--- src/rtl/alu_issue_ctrl.sv ---
// Serial issue sequencer for the 16-bit execution unit: accepts one instruction,
// reads operands from an 8x16 register file, drives the EU, and writes the result back.
module alu_issue_ctrl #(
  parameter int unsigned NREGS  = 8,
  parameter int unsigned RIDX_W = 3,
  parameter int unsigned DW     = 16
) (
  input  logic              clk,
  input  logic              rst_n,
  input  logic              instr_valid,
  output logic              instr_ready,
  input  logic [15:0]       instr,
  output logic [DW-1:0]     eu_operanda,
  output logic [DW-1:0]     eu_operandb,
  output logic [2:0]        eu_alu_op,
  input  logic [DW-1:0]     eu_result,
  input  logic [DW-1:0]     eu_carry,
  input  logic              eu_zero,
  output logic              wb_valid,
  output logic [RIDX_W-1:0] wb_rd,
  output logic [DW-1:0]     wb_data,
  output logic              flag_z,
  output logic              flag_c,
  input  logic [RIDX_W-1:0] dbg_addr,
  output logic [DW-1:0]     dbg_data
);

  typedef enum logic [1:0] {
    S_IDLE = 2'd0,
    S_READ = 2'd1,
    S_EXEC = 2'd2,
    S_WB   = 2'd3
  } state_e;

  state_e             state_q;
  logic               ready_q;
  logic [15:0]        instr_q;
  logic [DW-1:0]      opa_q;
  logic [DW-1:0]      opb_q;
  logic [2:0]         alu_op_q;
  logic [DW-1:0]      res_q;
  logic               zero_q;
  logic               carry_q;
  logic               wb_valid_q;
  logic [RIDX_W-1:0]  wb_rd_q;
  logic [DW-1:0]      wb_data_q;
  logic               flag_z_q;
  logic               flag_c_q;
  logic [DW-1:0]      regs_q [NREGS];

  // Decoded fields of the latched instruction
  logic [2:0]         op_d;
  logic [2:0]         rd_d;
  logic [2:0]         rs1_d;
  logic [2:0]         rs2_d;
  logic               imm_sel_d;
  logic [5:0]         imm_d;
  logic [DW-1:0]      rs1_data_d;
  logic [DW-1:0]      rs2_data_d;

  assign op_d      = instr_q[15:13];
  assign rd_d      = instr_q[12:10];
  assign rs1_d     = instr_q[9:7];
  assign imm_sel_d = instr_q[6];
  assign rs2_d     = instr_q[5:3];
  assign imm_d     = instr_q[5:0];

  // r0 is hard-wired to zero on every read port
  assign rs1_data_d = (rs1_d == 3'd0) ? '0 : regs_q[rs1_d];
  assign rs2_data_d = (rs2_d == 3'd0) ? '0 : regs_q[rs2_d];
  assign dbg_data   = (dbg_addr == '0) ? '0 : regs_q[dbg_addr];

  // Only the EU carry MSB and the non-reserved instruction bits carry meaning
  logic unused_bits;
  assign unused_bits = ^{eu_carry[DW-2:0], instr_q[2:0]};

  always_ff @(posedge clk) begin
    if (!rst_n) begin
      state_q    <= S_IDLE;
      ready_q    <= 1'b1;
      instr_q    <= '0;
      opa_q      <= '0;
      opb_q      <= '0;
      alu_op_q   <= '0;
      res_q      <= '0;
      zero_q     <= 1'b0;
      carry_q    <= 1'b0;
      wb_valid_q <= 1'b0;
      wb_rd_q    <= '0;
      wb_data_q  <= '0;
      flag_z_q   <= 1'b0;
      flag_c_q   <= 1'b0;
      regs_q     <= '{default: '0};
    end else begin
      case (state_q)
        S_IDLE: begin
          if (instr_valid && ready_q) begin
            instr_q <= instr;
            ready_q <= 1'b0;
            state_q <= S_READ;
          end
        end
        S_READ: begin
          alu_op_q <= op_d;
          opa_q    <= rs1_data_d;
          opb_q    <= imm_sel_d ? DW'(imm_d) : rs2_data_d;
          state_q  <= S_EXEC;
        end
        S_EXEC: begin
          // EU is combinational; its outputs settle during this cycle
          res_q      <= eu_result;
          zero_q     <= eu_zero;
          carry_q    <= eu_carry[DW-1];
          wb_valid_q <= 1'b1;
          wb_rd_q    <= RIDX_W'(rd_d);
          wb_data_q  <= eu_result;
          state_q    <= S_WB;
        end
        S_WB: begin
          if (rd_d != 3'd0) begin
            regs_q[rd_d] <= res_q;
          end
          flag_z_q   <= zero_q;
          flag_c_q   <= carry_q;
          wb_valid_q <= 1'b0;
          ready_q    <= 1'b1;
          state_q    <= S_IDLE;
        end
        default: begin
          ready_q <= 1'b1;
          state_q <= S_IDLE;
        end
      endcase
    end
  end

  assign instr_ready = ready_q;
  assign eu_operanda = opa_q;
  assign eu_operandb = opb_q;
  assign eu_alu_op   = alu_op_q;
  assign wb_valid    = wb_valid_q;
  assign wb_rd       = wb_rd_q;
  assign wb_data     = wb_data_q;
  assign flag_z      = flag_z_q;
  assign flag_c      = flag_c_q;

endmodule

--- config.mk ---
export PLATFORM = ihp-sg13g2
export DESIGN_NAME = alu_issue_ctrl
export DESIGN_NICKNAME = d
export VERILOG_FILES = /design/src/rtl/alu_issue_ctrl.sv
export SDC_FILE = /design/constraint.sdc
export NUM_CORES = 1
export LEC_CHECK = 0
export ABC_CLOCK_PERIOD_IN_PS = 1150
export BUFFER_PORTS_ARGS = -buffer_cell sg13g2_buf_2
export CAP_MARGIN = 20
export CELL_PAD_IN_SITES_DETAIL_PLACEMENT = 0
export CELL_PAD_IN_SITES_GLOBAL_PLACEMENT = 1
export CORE_AREA = 25 25 268 223
export DETAILED_ROUTE_END_ITERATION = 16
export DIE_AREA = 0 0 293 248
export MAX_ROUTING_LAYER = Metal4
export PLACE_DENSITY_LB_ADDON = 0.1
export SYNTH_ARGS = -nofsm -noshare
export SYNTH_HDL_FRONTEND = slang
export SYNTH_SLANG_ARGS = --single-unit
--- constraint.sdc ---
create_clock -name clk -period 1.15 [get_ports clk]
set_input_delay 0.1725 -clock clk [delete_from_list [all_inputs] [get_ports clk]]
set_output_delay 0.1725 -clock clk [all_outputs]
set_load 0.03 [all_outputs]
==> flow_summary_export.csv, run 1 <==
group,metric,value,unit
layout,fin_util,0.568,
setup_path,regToRegSetupSlack,70,ps
timing,fin_ws,-60.3,ps
pwr,vdd_drop_max,0.0114,V
synth,synth.avg_cell_area,17.0,um^2
cts,tritoncts_num_sinks,190,
flow_run,drv_cap,0,
cts,htree_num_levels,5,
die,die_y,248,um
synth,synth-seq-cells,190,
pwr,power_density,654,nW/um^2
cts,cts_buffer_depth,3,
worst_hold_path,hp-class,"in2reg",
detailed_routing,wl_per_cell,28.9,um
worst_hold_path,hold_start,"instr[12]",
cts,clk_pin_slew,30,ps
setup_path,crit_path_start_kind,"register",
pwr,p_switching,0.00316,W
synth,post-synth-top-area-fraction,0.462,
pwr,power.static_leakage,1420,nW
placement,dp_slack,-19.4,ps
cts,cts_buffers,49,
detailed_routing,wl_metal4,805,um
timing,slew_headroom,0.888,
cts,clk_latency,380,ps
detailed_routing,drt-pass1-iter-count,5,
detailed_routing,via_per_inst,5.50,
pwr,power,0.0173,W
die,dieArea,72700,um^2
synth,netlist_area,20100,um^2
global_routing,antenna_found_initial,0,
global_routing,grt_start_max_net_pins,17,
synth,seq_area_frac_synth,0.462,
die,io_pins,129,
timing,finalSetupViolCount,16,
global_routing,overflow,0,
cts,cts.root.buffer_cell,"buf_8",
layout,nNetsFinal,1795,
synth,yosysUniqueCellTypes,30,
die,die_w,293,um
layout,final_layout_size_suffix_gt1_frac,0.218,
synth,synthTopCellsByArea,"dfrbpq_1, mux2_1, a21oi_1",
die,num_tap_cells,0,
layout,nFillCells,2607,
layout,layout.cells.non_filler,1740,
setup_path,rr_startpoint,"state_q[0]",
setup_path,arrival,1040,ps
global_routing,grt_use_total,0.125,
placement,dpl.cell_count,1582,
global_routing,grt_pass1_wl,74200,um
setup_path,worstRegToRegCells,6,
timing,final-hold-violation-count,0,
timing,fin_crit_sh,1.05,
die,rows,51,
timing,period_needed,1210,ps
global_routing,grt_pass1_vias,10331,
setup_path,crit_type,"reg2out",
setup_path,rr_endpoint,"regs_q[22]",
timing,hold_slack,57.9,ps
setup_path,crit_fanout,2,
pwr,seqPwrFrac,0.538,
timing,skew,6.61,ps
run_status,status,"finished with violations",
die,start_util,0.431,
synth,netlist_instances,1186,
pwr,pwr-share-comb,0.101,
run_status,violations,"fanout limit, setup timing",
detailed_routing,wl_metal2,21100,um
layout,synthToLayoutAreaGrowth,31.8,%
placement,dp_hpwl,38200,um
worst_hold_path,hold_depth,3,
synth,yosysMostFrequentCell,"a21oi_1",
timing,rsz0062_at_grt,"yes",
pwr,swShare,0.182,
timing,drv_fanout,1,
detailed_routing,wirelength,50200,um
cts,cts_tree,"done",
synth,ys.flop_type,"dfrbpq_1",
layout,num_antenna_cells,0,
timing,fmax,0.826,GHz
detailed_routing,ant_nets,0,
detailed_routing,first_iter_violations,421,
die,coreArea,46700,um^2
pwr,clkPwrFrac,0.360,
synth,yosysTopAreaCell,"dfrbpq_1",
synth,synth_warnings,1,
synth,synth_common_cells,"a21oi_1, dfrbpq_1, nand2_1",
setup_path,crit_path_end_kind,"output port",
placement,place.port_buffers,113,
timing,tightest_slew,280,ps
detailed_routing,dr_total_vias,9573,
placement,gp_congestion,0.631,
detailed_routing,route.metal3.wl,28400,um
timing,finalMaxSlewViolations,0,
detailed_routing,drc,0,
setup_path,critPathRequiredTime,980,ps
pwr,p_int,0.0142,W
worst_hold_path,whs_endpoint,"instr_q[12]",
registers in the layout (all words and copies together), names as in the netlist:
signal and flops:
wb_data 16, eu_operanda 16, eu_alu_op 3, wb_rd 3, eu_operandb 16, wb_valid 1, regs_q 112, instr_q 16
flag_z 1, state_q 2, flag_c 1, zero_q 1, instr_ready 1, carry_q 1
kinds of logic after synthesis:
logic type / count (synthesis) / share of synthesized area
flip-flops: 190 / 0.462
other: 1 / 0.000360
AND/OR/NAND/NOR: 340 / 0.142
AO/OA/AOI/OAI: 369 / 0.179
buffers and inverters: 155 / 0.0677
multiplexers: 131 / 0.149
layer usage:
metal	part of all wire	up-vias	track usage
Metal2	0.42	4178	0.170
Metal3	0.56	126	0.189
Metal5	0	-	-
Metal4	0.016	0	0
Metal1	-	5269	-
power by group through the flow:
stage,clock (W),sequential [W],combinational (W)
final,0.00625,0.00934,0.00176
after global routing,0.00663,0.00936,0.00191
after CTS,0.00633,0.00934,0.00174
after detailed placement,0,0.00940,0.00166
after global placement,0,0.00940,0.00165
after floorplan,0,0.00948,0.000987
layout make-up:
class	instances	area (um^2)	area share
tie	190	1380	0.0519
multi-input combinational	840	9530	0.359
clock buffer	49	1500	0.0567
inverter	22	123	0.00465
timing repair buffer	447	4530	0.171
clock inverter	2	10.9	0.000410
sequential	190	9470	0.357
through the flow:
stage	area (um^2)	TNS, ps
floorplan	21500	0
global placement	23600	-22.2
detailed placement	23600	-19.4
CTS	26400	-1040
global route	26500	-1750
finish	26500	-482
how the worst max path moves through the flow:
stage / start / to / depth (start not counted)
after floorplan: dbg_addr[1] / dbg_data[10] / 5
after global placement: dbg_addr[2] / dbg_data[2] / 7
after detailed placement: dbg_addr[2] / dbg_data[2] / 7
after CTS: regs_q[21] / dbg_data[5] / 4
after global routing: regs_q[18] / dbg_data[2] / 4
final: regs_q[22] / dbg_data[6] / 4
worst max-delay path, cell delays in order (launching register included):
cell	delay [ps]
dfrbpq_2	190
mux2_1	110
a221oi_1	160
a21oi_2	100
buf_8	110
timing repair:
| action | in CTS | in global routing |
|---|---|---|
| resized for setup | 116 | 28 |
| hold buffers | 20 | 0 |
| pin swaps | 20 | 16 |
| endpoints found under the setup margin | 16 | 96 |
| hold endpoints to repair | 21 | 0 |
| setup buffers | 74 | 13 |
placed cells by master (no fill, tap or decap), types with 31 or more instances in the layout:
cell type	netlist	final
nand2b_1	36	36
and2_1	53	53
buf_1	80	213
o21ai_1	120	120
mux2_1	100	100
buf_2	37	154
nand2_1	143	143
a21oi_1	195	186
a221oi_1	33	33
buf_8	7	73
nor2b_1	52	51
tiehi	1	190
mux4_1	31	31
dfrbpq_1	190	101
dfrbpq_2	0	89
No activity file was read; power rests on OpenSTA's default activity.
==> run 2, diff against run 1 <==
==> config.mk (replaced) <==
export PLATFORM = ihp-sg13g2
export DESIGN_NAME = alu_issue_ctrl
export DESIGN_NICKNAME = d
export VERILOG_FILES = /design/src/rtl/alu_issue_ctrl.sv
export SDC_FILE = /design/constraint.sdc
export NUM_CORES = 1
export LEC_CHECK = 0
export ABC_CLOCK_PERIOD_IN_PS = 1200
export BUFFER_PORTS_ARGS = -buffer_cell sg13g2_buf_2
export CAP_MARGIN = 20
export CELL_PAD_IN_SITES_DETAIL_PLACEMENT = 0
export CELL_PAD_IN_SITES_GLOBAL_PLACEMENT = 1
export CORE_AREA = 25 25 256 213
export DETAILED_ROUTE_END_ITERATION = 16
export DIE_AREA = 0 0 281 238
export MAX_ROUTING_LAYER = Metal4
export PLACE_DENSITY_LB_ADDON = 0.1
export RECOVER_POWER = 100
export SYNTH_ARGS = -nofsm -noshare
export SYNTH_HDL_FRONTEND = slang
export SYNTH_SLANG_ARGS = --single-unit
==> constraint.sdc (replaced) <==
create_clock -name clk -period 1.2 [get_ports clk]
set_input_delay 0 -clock clk [delete_from_list [all_inputs] [get_ports clk]]
set_output_delay 0 -clock clk [all_outputs]
set_load 0.03 [all_outputs]
==> flow_summary_export.csv, run 2 (synthesis results as in run 1) <==
group,metric,value,unit
detailed_routing,drt-pass1-iter-count,4,
timing,finalMaxSlewViolations,0,
layout,fin_util,0.593,
setup_path,rr_endpoint,"eu_operanda[6]",
layout,final_cell_mix,"buf_1, a21oi_1, tiehi, dfrbpq_1, nand2_1",
setup_path,rr_startpoint,"instr_q[9]",
setup_path,critPathRequiredTime,1200,ps
cts,clk_latency,380,ps
worst_hold_path,whs_endpoint,"carry_q",
layout,nNetsFinal,1711,
global_routing,grt_pass1_wl,68400,um
cts,cts_buffer_depth,3,
layout,synthToLayoutAreaGrowth,25.7,%
layout,final_area,25300,um^2
die,die_w,281,um
setup_path,crit_path_end_kind,"output port",
placement,gp_congestion,0.619,
layout,layout.cells.non_filler,1656,
worst_hold_path,hold_start,"eu_carry[15]",
timing,hold_slack,157,ps
die,start_util,0.472,
timing,fmax,0.874,GHz
timing,skew,10.4,ps
layout,regArea,9370,um^2
layout,num_antenna_cells,0,
placement,dpl.cell_count,1564,
timing,period_needed,1140,ps
detailed_routing,ant_nets,0,
die,die_y,238,um
pwr,power_density,651,nW/um^2
timing,fin_crit_sh,0.953,
global_routing,grt_use_total,0.121,
detailed_routing,first_iter_violations,493,
timing,slew_headroom,0.895,
pwr,power.static_leakage,1220,nW
timing,tightest_slew,262,ps
global_routing,grt_start_max_net_pins,17,
detailed_routing,dr_total_vias,9225,
cts,htree_num_levels,5,
layout,multi_input_area,9500,um^2
run_status,status,"finished with violations",
layout,final_layout_size_suffix_gt1_frac,0.129,
run_status,violations,"fanout limit",
global_routing,overflow,0,
layout,largest_register_ff_count,112,
die,dieArea,66900,um^2
setup_path,worstRegToRegCells,6,
detailed_routing,via_per_inst,5.57,
global_routing,grt_pass1_vias,9832,
cts,cts_buffers,49,
die,rows,49,
timing,drv_fanout,1,
worst_hold_path,hold_depth,4,
setup_path,regToRegSetupSlack,70,ps
placement,postPlaceCellArea,23200,um^2
pwr,swShare,0.181,
placement,place.port_buffers,113,
setup_path,crit_type,"reg2out",
pwr,p_int,0.0135,W
cts,cts_tree,"done",
cts,cts.root.buffer_cell,"buf_8",
pwr,p_switching,0.00299,W
setup_path,crit_fanout,4,
pwr,seqPwrFrac,0.542,
flow_run,drv_cap,0,
layout,mostFrequentLayoutCell,"buf_1",
timing,final-hold-violation-count,0,
timing,finalSetupViolCount,0,
die,num_tap_cells,0,
layout,top_register,"regs_q",
pwr,vdd_drop_max,0.0176,V
detailed_routing,wl_per_cell,27.5,um
cts,tritoncts_num_sinks,190,
timing,fin_tns_setup,0,ps
pwr,pwr-share-comb,0.096,
worst_hold_path,hp-class,"in2reg",
die,io_pins,129,
detailed_routing,wirelength,45500,um
layout,nFillCells,2311,
pwr,clkPwrFrac,0.363,
setup_path,crit_path_start_kind,"register",
cts,clk_pin_slew,30,ps
setup_path,arrival,1140,ps
die,coreArea,42700,um^2
placement,dp_hpwl,36900,um
global_routing,antenna_found_initial,0,
detailed_routing,drc,0,
==> run 2: routing by layer <==
layer | share of wire | up-vias | global-route usage | wire length, um
Metal3 | 0.54 | 104 | 0.174 | 24400
Metal1 | - | 5110 | - | -
Metal2 | 0.45 | 4011 | 0.176 | 20600
Metal5 | 0 | - | - | 0
Metal4 | 0.011 | 0 | 0 | 496
==> run 2: worst max path at each step <==
| stage | start | endpoint | slack, ps | cells after the start |
|---|---|---|---|---|
| 3_3_place_gp | instr_q[12] | regs_q[78] | 60 | 6 |
| 2_1_floorplan | state_q[1] | regs_q[21] | 90 | 8 |
| 5_1_grt | instr_q[12] | regs_q[41] | -20 | 6 |
| 6_report | regs_q[43] | dbg_data[11] | 60 | 4 |
| 4_1_cts | regs_q[70] | dbg_data[6] | 2 | 4 |
| 3_5_place_dp | instr_q[9] | eu_operanda[5] | 40 | 6 |
==> run 2: metrics by stage <==
stage / power [W] / setup slack [ps]
5_1_grt: 0.0170 / -16.0
3_5_place_dp: 0.0105 / 39.2
4_1_cts: 0.0166 / 2.38
2_1_floorplan: 0.0100 / 92.9
3_3_place_gp: 0.0105 / 63.6
6_report: 0.0165 / 55.9
==> run 2: layout make-up <==
cell class / instances / area share
clock inverters: 2 / 0.000430
clock buffers: 49 / 0.0594
multi-input cells: 840 / 0.375
repair buffers: 363 / 0.136
tie cells: 190 / 0.0545
flip-flops and latches: 190 / 0.370
inverters: 22 / 0.00473
==> run 2: power groups by stage <==
| stage | Sequential, W | Clock [W] | Combinational, W |
|---|---|---|---|
| after floorplan | 0.00908 | 0 | 0.000946 |
| after global placement | 0.00901 | 0 | 0.00152 |
| after detailed placement | 0.00901 | 0 | 0.00153 |
| after CTS | 0.00893 | 0.00605 | 0.00161 |
| after global routing | 0.00895 | 0.00634 | 0.00173 |
| final | 0.00894 | 0.00598 | 0.00158 |
==> run 2: timing repair <==
| action | CTS | global route |
|---|---|---|
| pin swaps | 0 | 1 |
| setup endpoints to repair | 4 | 74 |
| hold endpoints to repair | 37 | 0 |
| hold buffers | 36 | 0 |
| resized for setup | 8 | 43 |
| setup buffers | 0 | 5 |
==> run 2: worst max-delay path: stages, from the launching register on <==
cell,delay (ps)
dfrbpq_1,270
mux4_1,210
inv_1,30
a21oi_1,100
buf_2,150
